`config.mk`:
```
export PLATFORM = asap7
export DESIGN_NAME = hfg_rect_dispatcher_flat
export DESIGN_NICKNAME = d
export VERILOG_FILES = /design/src/rtl/hfg_rect_if.sv /design/src/rtl/hfg_rect_dispatcher.sv /design/src/flat_wrapper.sv
export SDC_FILE = /design/constraint.sdc
export NUM_CORES = 1
export LEC_CHECK = 0
export ABC_AREA = 1
export BUFFER_PORTS_ARGS = -buffer_cell BUFx2_ASAP7_75t_R
export CORE_AREA = 1.2 1.2 31.7 31.9
export CORNER = TC
export CTS_BUF_LIST = BUFx8_ASAP7_75t_R
export DETAILED_ROUTE_END_ITERATION = 6
export DIE_AREA = 0 0 32.9 33.1
export GPL_TIMING_DRIVEN = 1
export PLACE_DENSITY = 0.65
export SETUP_SLACK_MARGIN = 2.0
export SLEW_MARGIN = 20
export SYNTH_ARGS = -nofsm -noshare
export SYNTH_HDL_FRONTEND = slang
export SYNTH_SLANG_ARGS = --single-unit
```
`constraint.sdc`:
```
# times in ps, capacitances in fF
create_clock -name iClk -period 1070 [get_ports iClk]
set_input_delay 267.5 -clock iClk [delete_from_list [all_inputs] [get_ports iClk]]
set_output_delay 267.5 -clock iClk [all_outputs]
set_load 2 [all_outputs]
```
`src/rtl/hfg_rect_if.sv`:
```
// Descriptor, integral-RAM and lane bundle between the rectangle dispatcher and its neighbours.
// slave = dispatcher view, master = descriptor source / RAM / consumer view.
interface hfg_rect_if #(
  parameter int ADDR_W = 10,
  parameter int DATA_W = 18,
  parameter int REC_W  = 21
) ();
  logic                     rect_valid_i;
  logic                     rect_ready_o;
  logic [4:0]               rect_x_i;
  logic [4:0]               rect_y_i;
  logic [4:0]               rect_w_i;
  logic [4:0]               rect_h_i;
  logic [2:0]               rect_wgt_i;
  logic                     rect_last_i;
  logic                     rd_en_o;
  logic [ADDR_W-1:0]        rd_addr_o;
  logic [DATA_W-1:0]        rd_data_i;
  logic [7:0][REC_W-1:0]    rec_o;
  logic                     wait_o;
  logic                     beat_o;
  logic                     err_o;

  modport slave (
    input  rect_valid_i, rect_x_i, rect_y_i, rect_w_i, rect_h_i, rect_wgt_i, rect_last_i,
    input  rd_data_i,
    output rect_ready_o, rd_en_o, rd_addr_o, rec_o, wait_o, beat_o, err_o
  );

  modport master (
    output rect_valid_i, rect_x_i, rect_y_i, rect_w_i, rect_h_i, rect_wgt_i, rect_last_i,
    output rd_data_i,
    input  rect_ready_o, rd_en_o, rd_addr_o, rec_o, wait_o, beat_o, err_o
  );
endinterface

```
`src/rtl/hfg_rect_dispatcher.sv`:
```
// Reads 4 integral-image corners per rectangle, weights the sum and emits 8-lane beats with oWait.
// Optional out-of-window check enabled by defining HFG_RECT_BOUND_CHECK_EN.
//
// state | meaning
// IDLE  | ready for a descriptor
// FETCH | issuing corner reads A,B,C,D
// CALC  | D arrives, weighted sum written to the next slot
// EMIT  | one beat on the lanes, slots clear
module hfg_rect_dispatcher #(
  parameter int IMG_W  = 24,
  parameter int IMG_H  = 24,
  parameter int ADDR_W = 10,
  parameter int DATA_W = 18,
  parameter int REC_W  = 21
) (
  input  logic        iClk,
  input  logic        iReset_n,
  hfg_rect_if.slave   bus
);

  if (ADDR_W < $clog2((IMG_W + 1) * (IMG_H + 1))) begin : g_addr_chk
    $error("ADDR_W too small for the integral window");
  end

  typedef enum logic [1:0] {S_IDLE, S_FETCH, S_CALC, S_EMIT} state_t;

  state_t                  state_q;
  logic [4:0]              x_q, y_q;
  logic [5:0]              x2_q, y2_q;
  logic [2:0]              wgt_q;
  logic                    last_q;
  logic                    oob_q;
  logic [2:0]              rd_idx_q;
  logic [DATA_W-1:0]       acc_q;
  logic [3:0]              cnt_q;
  logic [7:0][REC_W-1:0]   slot_q;
  logic                    ready_q;
  logic                    rd_en_q;
  logic [ADDR_W-1:0]       rd_addr_q;
  logic [7:0][REC_W-1:0]   rec_q;
  logic                    wait_q;
  logic                    beat_q;
  logic                    err_q;

  logic [5:0]              hs_x2, hs_y2;
  logic                    hs_oob;
  logic [DATA_W-1:0]       s_d;
  logic [REC_W-1:0]        s_ext, wgt_ext, v_d;
  logic [7:0][REC_W-1:0]   slot_d;

  function automatic logic [ADDR_W-1:0] corner(input logic [5:0] cx, input logic [5:0] cy);
    int lin;
    lin = int'(cy) * (IMG_W + 1) + int'(cx);
    return lin[ADDR_W-1:0];
  endfunction

  assign hs_x2 = {1'b0, bus.rect_x_i} + {1'b0, bus.rect_w_i};
  assign hs_y2 = {1'b0, bus.rect_y_i} + {1'b0, bus.rect_h_i};

`ifdef HFG_RECT_BOUND_CHECK_EN
  assign hs_oob = (hs_x2 > 6'(IMG_W)) || (hs_y2 > 6'(IMG_H));
`else
  assign hs_oob = 1'b0;
`endif

  // D arrives on the read bus during CALC; acc_q already holds A-B-C.
  assign s_d     = acc_q + bus.rd_data_i;
  assign s_ext   = {{(REC_W-DATA_W){1'b0}}, s_d};
  assign wgt_ext = {{(REC_W-3){wgt_q[2]}}, wgt_q};
  assign v_d     = oob_q ? '0 : s_ext * wgt_ext;

  always_comb begin
    slot_d              = slot_q;
    slot_d[cnt_q[2:0]]  = v_d;
  end

  always_ff @(posedge iClk) begin
    if (!iReset_n) begin
      state_q   <= S_IDLE;
      x_q       <= '0;
      y_q       <= '0;
      x2_q      <= '0;
      y2_q      <= '0;
      wgt_q     <= '0;
      last_q    <= 1'b0;
      oob_q     <= 1'b0;
      rd_idx_q  <= '0;
      acc_q     <= '0;
      cnt_q     <= '0;
      slot_q    <= '0;
      ready_q   <= 1'b1;
      rd_en_q   <= 1'b0;
      rd_addr_q <= '0;
      rec_q     <= '0;
      wait_q    <= 1'b0;
      beat_q    <= 1'b0;
      err_q     <= 1'b0;
    end else begin
      case (state_q)
        S_IDLE: begin
          if (bus.rect_valid_i && ready_q) begin
            x_q       <= bus.rect_x_i;
            y_q       <= bus.rect_y_i;
            x2_q      <= hs_x2;
            y2_q      <= hs_y2;
            wgt_q     <= bus.rect_wgt_i;
            last_q    <= bus.rect_last_i;
            oob_q     <= hs_oob;
            if (hs_oob) err_q <= 1'b1;
            ready_q   <= 1'b0;
            rd_en_q   <= ~hs_oob;
            rd_addr_q <= corner({1'b0, bus.rect_x_i}, {1'b0, bus.rect_y_i});
            rd_idx_q  <= 3'd1;
            state_q   <= S_FETCH;
          end
        end
        S_FETCH: begin
          rd_idx_q <= rd_idx_q + 3'd1;
          case (rd_idx_q)
            3'd1: rd_addr_q <= corner(x2_q, {1'b0, y_q});
            3'd2: begin
              acc_q     <= bus.rd_data_i;
              rd_addr_q <= corner({1'b0, x_q}, y2_q);
            end
            3'd3: begin
              acc_q     <= acc_q - bus.rd_data_i;
              rd_addr_q <= corner(x2_q, y2_q);
            end
            3'd4: begin
              acc_q   <= acc_q - bus.rd_data_i;
              rd_en_q <= 1'b0;
              state_q <= S_CALC;
            end
            default: ;
          endcase
        end
        S_CALC: begin
          slot_q <= slot_d;
          cnt_q  <= cnt_q + 4'd1;
          if (cnt_q == 4'd7 || last_q) begin
            rec_q   <= slot_d;
            beat_q  <= 1'b1;
            wait_q  <= ~last_q;
            state_q <= S_EMIT;
          end else begin
            ready_q <= 1'b1;
            state_q <= S_IDLE;
          end
        end
        S_EMIT: begin
          rec_q   <= '0;
          beat_q  <= 1'b0;
          slot_q  <= '0;
          cnt_q   <= '0;
          ready_q <= 1'b1;
          state_q <= S_IDLE;
        end
        default: state_q <= S_IDLE;
      endcase
    end
  end

  assign bus.rect_ready_o = ready_q;
  assign bus.rd_en_o      = rd_en_q;
  assign bus.rd_addr_o    = rd_addr_q;
  assign bus.rec_o        = rec_q;
  assign bus.wait_o       = wait_q;
  assign bus.beat_o       = beat_q;
  assign bus.err_o        = err_q;

endmodule

```
`src/flat_wrapper.sv`:
```
// flat-port wrapper written by rule: the top's interface ports become plain ports
module hfg_rect_dispatcher_flat 
#(
  parameter int IMG_W  = 24,
  parameter int IMG_H  = 24,
  parameter int ADDR_W = 10,
  parameter int DATA_W = 18,
  parameter int REC_W  = 21
)
  (iClk, iReset_n, bus_rect_valid_i, bus_rect_x_i, bus_rect_y_i, bus_rect_w_i, bus_rect_h_i, bus_rect_wgt_i, bus_rect_last_i, bus_rd_data_i, bus_rect_ready_o, bus_rd_en_o, bus_rd_addr_o, bus_rec_o, bus_wait_o, bus_beat_o, bus_err_o);
  hfg_rect_if #(.ADDR_W(ADDR_W), .DATA_W(DATA_W), .REC_W(REC_W)) bus_i ();
  input  logic iClk;
  input  logic iReset_n;
  input wire logic [$bits(bus_i.rect_valid_i)-1:0] bus_rect_valid_i;
  input wire logic [$bits(bus_i.rect_x_i)-1:0] bus_rect_x_i;
  input wire logic [$bits(bus_i.rect_y_i)-1:0] bus_rect_y_i;
  input wire logic [$bits(bus_i.rect_w_i)-1:0] bus_rect_w_i;
  input wire logic [$bits(bus_i.rect_h_i)-1:0] bus_rect_h_i;
  input wire logic [$bits(bus_i.rect_wgt_i)-1:0] bus_rect_wgt_i;
  input wire logic [$bits(bus_i.rect_last_i)-1:0] bus_rect_last_i;
  input wire logic [$bits(bus_i.rd_data_i)-1:0] bus_rd_data_i;
  output wire logic [$bits(bus_i.rect_ready_o)-1:0] bus_rect_ready_o;
  output wire logic [$bits(bus_i.rd_en_o)-1:0] bus_rd_en_o;
  output wire logic [$bits(bus_i.rd_addr_o)-1:0] bus_rd_addr_o;
  output wire logic [$bits(bus_i.rec_o)-1:0] bus_rec_o;
  output wire logic [$bits(bus_i.wait_o)-1:0] bus_wait_o;
  output wire logic [$bits(bus_i.beat_o)-1:0] bus_beat_o;
  output wire logic [$bits(bus_i.err_o)-1:0] bus_err_o;
  assign bus_i.rect_valid_i = bus_rect_valid_i;
  assign bus_i.rect_x_i = bus_rect_x_i;
  assign bus_i.rect_y_i = bus_rect_y_i;
  assign bus_i.rect_w_i = bus_rect_w_i;
  assign bus_i.rect_h_i = bus_rect_h_i;
  assign bus_i.rect_wgt_i = bus_rect_wgt_i;
  assign bus_i.rect_last_i = bus_rect_last_i;
  assign bus_i.rd_data_i = bus_rd_data_i;
  assign bus_rect_ready_o = bus_i.rect_ready_o;
  assign bus_rd_en_o = bus_i.rd_en_o;
  assign bus_rd_addr_o = bus_i.rd_addr_o;
  assign bus_rec_o = bus_i.rec_o;
  assign bus_wait_o = bus_i.wait_o;
  assign bus_beat_o = bus_i.beat_o;
  assign bus_err_o = bus_i.err_o;
  hfg_rect_dispatcher #(.IMG_W(IMG_W), .IMG_H(IMG_H), .ADDR_W(ADDR_W), .DATA_W(DATA_W), .REC_W(REC_W)) u_core (.iClk(iClk), .iReset_n(iReset_n), .bus(bus_i));
endmodule
```
==> flow_summary.yaml, run 1 <==
run_status:
  status: "finished, final reports clean"
min_path:
  holdPathEnd: "u_core.x_q[3]$_SDFFE_PN0P_"
  hold_path.startpoint: "u_core.x_q[3]$_SDFFE_PN0P_"
  hold_depth: 1
  min_path_type: "flop to flop"
sta:
  min_period_over_period_pct: 86.8
  period_minus_slack_ps: 929
  setup_viol: 0
  hold_viol: 0
  max_freq_mhz: 1080
  grt_setup_unrepaired: "false"
  skew_ps: 6.85
  tns_ps: 0
  tightest_slew_ps: 253
  slew_headroom_pct: 20.8
  slew_violations: 0
detailed_routing:
  drc_errors: 0
  wl_m4_um: 731
  dr.pass1.iters: 5
  route.m3.wl_um: 3960
  detail-route-antenna-nets: 0
  top_layer: "M5"
  vias: 25857
  wl_per_cell_um: 2.41
  viasPerCell: 7.44
  wirelength_m2_um: 3500
  drt_iter0_drc: 604
  routed_wl_um: 8390
setup_path:
  r2r-start: "u_core.acc_q[1]$_SDFFE_PN0P_"
  crit_arrival_ps: 1006
  reg2reg_slack_ps: 265
  critPathBufInv: 3
  cpLargestDelayFamily: "simple AND/OR/NAND/NOR gates"
  crit_path_top_delay_cell: "FAx1"
  crit_fanout: 8
  crit_path_start_kind: "input pin"
  rr_worst_depth: 27
  critical_path_class: "input pin to flop"
  reg2reg_to: "u_core.bus.rec_o[61]$_SDFFE_PN0P_"
  end_kind: "flop"
  crit_start: "bus_rd_data_i[0]"
  crit_required_ps: 1147
  slowest_delay_ps: 58
global_routing:
  grt_overflow: 0
  grt_pass1_wl_um: 12600
  grt_max_degree: 177
  track_usage_pct: 8.95
  grt_pass1_vias: 22730
synthesis:
  syn_area_um2: 368
  ys_seq_area_share_pct: 31.9
  synth_nets: 3142
  synth.avg_cell_area_um2: 0.121
  synth_xor_area_share_pct: 5.41
  synthDistinctLibCells: 38
  synth_comb_area_leader: "compound AO/OA/AOI/OAI gates"
  async_reset_ff_share_pct: 0
  synthSimpleGateAreaFrac_pct: 22.8
  synth_flop_cell: "DFFHQNx1"
  synth_compound_area_share_pct: 28.5
  yosysWarnings: 1
  synthCells: 3051
  ys_ff_latch: 403
  synthAdderAreaFrac_pct: 2.73
place:
  dp_hpwl_um: 5730
  routabilityCongestion: 0.552
  port_buffers: 226
  dpl_cell_area_um2: 379
  placedCellCount: 3371
pwr:
  ir_drop_mv: 1.11
  powerDensity_nw_per_um2: 3040
  leakage_nw: 390
  total_power_mw: 1.20
layout:
  register_area_um2: 118
  drive_gt1_share_pct: 31.1
  syn_to_final_growth_pct: 7.55
  multi_input_area_um2: 219
  layout.cells.non_filler: 3475
  fin_nets: 3242
  antenna_cells: 0
  fill_cells: 4694
  design_area_um2: 396
cts:
  clockRootBuffer: "BUFx8"
  cts_tree: "built"
  cts_resized: 0
  clk_path_buf_depth: 3
  cts_buffers: 52
  postCtsSetupRepairBufs: 0
  h-tree-depth: 2
  clk_pin_slew_ps: 14
  holdBufCountCts: 0
  clock_sinks: 403
  clk_latency_ps: 90
die:
  dieHeight_um: 33.1
  start_util_pct: 39.6
  die_w_um: 32.9
  ioPinCount: 228
  rows: 113
  die_area_um2: 1090
  coreArea_um2: 929
run:
  maxCapViolations: 0
[per-stage QoR]
stage	hold slack, ps	setup slack, ps	utilization [%]
6_report	52.8	141	42.6
5_1_grt	55.5	110	42.6
4_1_cts	53.6	144	42.2
3_5_place_dp	53.4	54.1	40.8
3_3_place_gp	52.8	63.5	40.8
2_1_floorplan	51.3	129	-
[sequential cells by signal, indices dropped and copies added, names as in the netlist, 2 cells and up]
name                  count
u_core.y2_q               6
u_core.wgt_q              3
u_core.rd_idx_q           3
u_core.slot_q           168
u_core.acc_q             18
u_core.x_q                5
u_core.x2_q               6
u_core.y_q                5
u_core.cnt_q              4
u_core.state_q            2
u_core.bus.rec_o        168
u_core.bus.rd_addr_o     10
[Yosys cell counts, types with 2 or more instances]
| cell type | instances | share of area, % |
|---|---|---|
| AOI22x1 | 5 | 0.20 |
| FAx1 | 46 | 2.6 |
| AND2x2 | 197 | 4.7 |
| AO22x1 | 4 | 0.14 |
| NAND3x1 | 37 | 1.6 |
| XOR2x2 | 100 | 4.4 |
| NAND2x2 | 3 | 0.12 |
| AO32x1 | 3 | 0.095 |
| BUFx3 | 4 | 0.095 |
| OA22x2 | 2 | 0.079 |
| NOR2x2 | 4 | 0.16 |
| AO221x1 | 10 | 0.40 |
| OA21x2 | 98 | 2.7 |
| NOR2x1 | 172 | 4.1 |
| OAI21x1 | 88 | 2.8 |
| NOR3x1 | 3 | 0.13 |
| INVx2 | 7 | 0.11 |
| DFFHQNx1 | 403 | 32 |
| OA211x2 | 199 | 6.3 |
| AND3x1 | 146 | 3.5 |
| NAND2x1 | 341 | 8.1 |
| AOI21x1 | 231 | 7.3 |
| BUFx6f | 2 | 0.079 |
| INVx4 | 2 | 0.048 |
| OR3x1 | 12 | 0.29 |
| OR2x2 | 6 | 0.14 |
| XNOR2x2 | 23 | 1.0 |
| AOI221x1 | 8 | 0.44 |
| OAI22x1 | 3 | 0.12 |
| INVx1 | 344 | 4.1 |
| MAJx2 | 5 | 0.18 |
| BUFx2 | 209 | 4.1 |
| AO21x1 | 329 | 7.8 |
[routing by layer]
metal / global-route usage (%) / up-vias
M7: 0 / -
M1: - / 10172
M5: 1.56 / 0
M3: 17.4 / 1179
M2: 22.2 / 14327
M4: 2.42 / 179
M6: 0 / 0
[final cells by class]
class	instances	area share, %
clock inverters	31	0.464
clock buffers	64	2.83
repair buffers	261	5.60
tie cells	1	0.0111
inverters	354	4.01
multi-input cells	2078	55.3
flip-flops and latches	403	29.7
well taps	283	2.09
[cell families (layout without fill, tap and decap cells)]
| logic type | count (synthesis) | in the layout |
|---|---|---|
| flip-flops | 403 | 403 |
| XOR/XNOR | 124 | 124 |
| other | 1 | 1 |
| buffers and inverters | 569 | 710 |
| AO/OA/AOI/OAI | 981 | 981 |
| adder cells (fa/ha/maj) | 51 | 51 |
| AND/OR/NAND/NOR | 922 | 922 |
[power breakdown]
group          switching [mW]  internal, mW  total (mW)
combinational           0.178         0.137       0.315
clock                   0.172         0.208       0.379
sequential             0.0216         0.486       0.508
total                   0.371         0.831        1.20
[worst max path at each step]
stage / to / slack [ps] / cells past startpoint
3_5_place_dp: u_core.bus.rec_o[82]$_SDFFE_PN0P_ / 54 / 29
2_1_floorplan: u_core.bus.rec_o[103]$_SDFFE_PN0P_ / 129 / 29
6_report: u_core.bus.rec_o[61]$_SDFFE_PN0P_ / 141 / 29
3_3_place_gp: u_core.bus.rec_o[61]$_SDFFE_PN0P_ / 64 / 29
5_1_grt: u_core.bus.rec_o[61]$_SDFFE_PN0P_ / 110 / 29
4_1_cts: u_core.bus.rec_o[82]$_SDFFE_PN0P_ / 144 / 29
[cell usage in the layout, fill, tap and decap left out, types with 19 or more instances in the layout]
cell      count
AND2x2      197
AND3x1      146
AO21x1      328
AOI21x1     231
BUFx2       229
BUFx3        19
BUFx8        64
DFFHQNx1    402
FAx1         46
INVx1       358
NAND2x1     341
NAND3x1      37
NOR2x1      172
OA211x2     199
OA21x2       98
OAI21x1      88
XNOR2x2      23
XOR2x2      100
Note: power is estimated with default switching activity, not from simulation.
==> run 2: changes to the inputs <==
--- a/config.mk
+++ b/config.mk
@@ -13,6 +13,7 @@
 export DETAILED_ROUTE_END_ITERATION = 6
 export DIE_AREA = 0 0 32.9 33.1
 export GPL_TIMING_DRIVEN = 1
+export MAX_ROUTING_LAYER = M5
 export PLACE_DENSITY = 0.65
 export SETUP_SLACK_MARGIN = 2.0
 export SLEW_MARGIN = 20
==> flow_summary.yaml, run 2 (synthesis gave the netlist of run 1 again) <==
die:
  start_util_pct: 39.6
  die_area_um2: 1090
  dieHeight_um: 33.1
  ioPinCount: 228
  die_w_um: 32.9
  coreArea_um2: 929
  rows: 113
pwr:
  powerDensity_nw_per_um2: 3010
  total_power_mw: 1.19
  leakage_nw: 390
  ir_drop_mv: 1.03
detailed_routing:
  detail-route-antenna-nets: 0
  dr.pass1.iters: 4
  viasPerCell: 7.42
  wl_per_cell_um: 2.41
  vias: 25715
  drt_iter0_drc: 616
  routed_wl_um: 8370
  drc_errors: 0
layout:
  fill_cells: 4683
  design_area_um2: 395
  antenna_cells: 0
  syn_to_final_growth_pct: 7.33
  final_cell_mix: "DFFHQNx1, INVx1, NAND2x1"
  drive_gt1_share_pct: 30.9
  fin_nets: 3240
  final_common_cell: "DFFHQNx1"
sta:
  period_minus_slack_ps: 932
  slew_violations: 0
  slew_headroom_pct: 20.8
  skew_ps: 7.95
  grt_setup_unrepaired: "false"
  hold_viol: 0
  tns_ps: 0
  min_period_over_period_pct: 87.1
  setup_viol: 0
  tightest_slew_ps: 254
  max_freq_mhz: 1070
setup_path:
  critical_path_class: "input pin to flop"
  crit_fanout: 8
  crit_path_start_kind: "input pin"
  end_kind: "flop"
  crit_required_ps: 1146
  crit_path_top_delay_cell: "FAx1"
  crit_arrival_ps: 1008
  slowest_delay_ps: 60
global_routing:
  grt.busiest_layer: "M2"
  grt_pass1_wl_um: 12600
  grt_overflow: 0
  m4_usage_pct: 2.23
  grt_pass1_vias: 22601
  track_usage_pct: 11.6
  grt_max_degree: 172
  grt_use_m3_pct: 17.6
  use_m2_pct: 22.1
cts:
  clockRootBuffer: "BUFx8"
  clk_pin_slew_ps: 15
  holdBufCountCts: 0
  h-tree-depth: 2
  clock_sinks: 403
  clk_path_buf_depth: 3
  postCtsSetupRepairBufs: 0
  clk_latency_ps: 92
  cts_buffers: 51
  cts_tree: "built"
  cts_resized: 0
place:
  routabilityCongestion: 0.598
  dpl_cell_area_um2: 380
  port_buffers: 226
  dp_hpwl_um: 5730
run_status:
  status: "finished, final reports clean"
min_path:
  min_path_type: "flop to flop"
run:
  maxCapViolations: 0
==> run 2: cell types whose count changed in the layout (fill, tap and decap cells not counted) <==
cell,change
BUFx10,+1
BUFx16f,-1
BUFx6f,-1
BUFx8,-4
CKINVDCx6p67,+1
INVx2,-5
INVx5,+1
==> run 2: worst paths after layout <==
path | end | slack, ps | startpoint | cells after the start
max | u_core.bus.rec_o[61]$_SDFFE_PN0P_ | 138 | bus_rd_data_i[0] | 29
max reg2reg | u_core.bus.rec_o[61]$_SDFFE_PN0P_ | 258 | u_core.acc_q[1]$_SDFFE_PN0P_ | 27
min reg2reg | u_core.x_q[3]$_SDFFE_PN0P_ | 53 | u_core.x_q[3]$_SDFFE_PN0P_ | 1
min | u_core.x_q[3]$_SDFFE_PN0P_ | 53 | u_core.x_q[3]$_SDFFE_PN0P_ | 1
==> run 2: per-layer routing <==
| layer | wire [um] | share of wire [%] |
|---|---|---|
| M7 | 0 | 0 |
| M6 | 0 | 0 |
| M5 | 220 | 2.6 |
| M4 | 675 | 8.1 |
| M3 | 3940 | 47 |
| M2 | 3530 | 42 |
==> run 2: through the flow <==
step,instances,hold WS (ps),worst slack (ps),util (%)
6_report,3467,52.9,138,42.5
5_1_grt,3467,56.2,114,42.5
4_1_cts,3459,53.3,145,42.2
3_5_place_dp,3371,53.2,56.4,40.8
3_3_place_gp,3369,52.8,62.2,40.8
2_1_floorplan,3051,51.3,129,-
==> run 2: report_power, final <==
group          total (mW)  switching, mW  leakage, nW  internal, mW
clock network       0.365          0.170         15.7         0.196
logic               0.315          0.178          286         0.137
registers           0.507         0.0210         88.8         0.486
==> run 2: worst max-delay path: cells and delay by family <==
family / cells / cell delay (ps)
adders and majority gates: 2 / 88
AOI/OAI and AO/OA: 9 / 214
and+or+nand+nor: 12 / 260
buffers and inverters: 3 / 52
xor gates and xnor gates: 3 / 119
==> run 2: area by class of cell <==
class / instances / area (um2) / area share [%]
tie: 1 / 0.0437 / 0.0111
clock inverter: 28 / 2.00 / 0.506
timing repair buffer: 260 / 21.9 / 5.54
inverter: 354 / 15.9 / 4.02
clock buffer: 60 / 10.5 / 2.66
tap: 283 / 8.25 / 2.09
sequential: 403 / 118 / 29.8
multi-input combinational: 2078 / 219 / 55.4
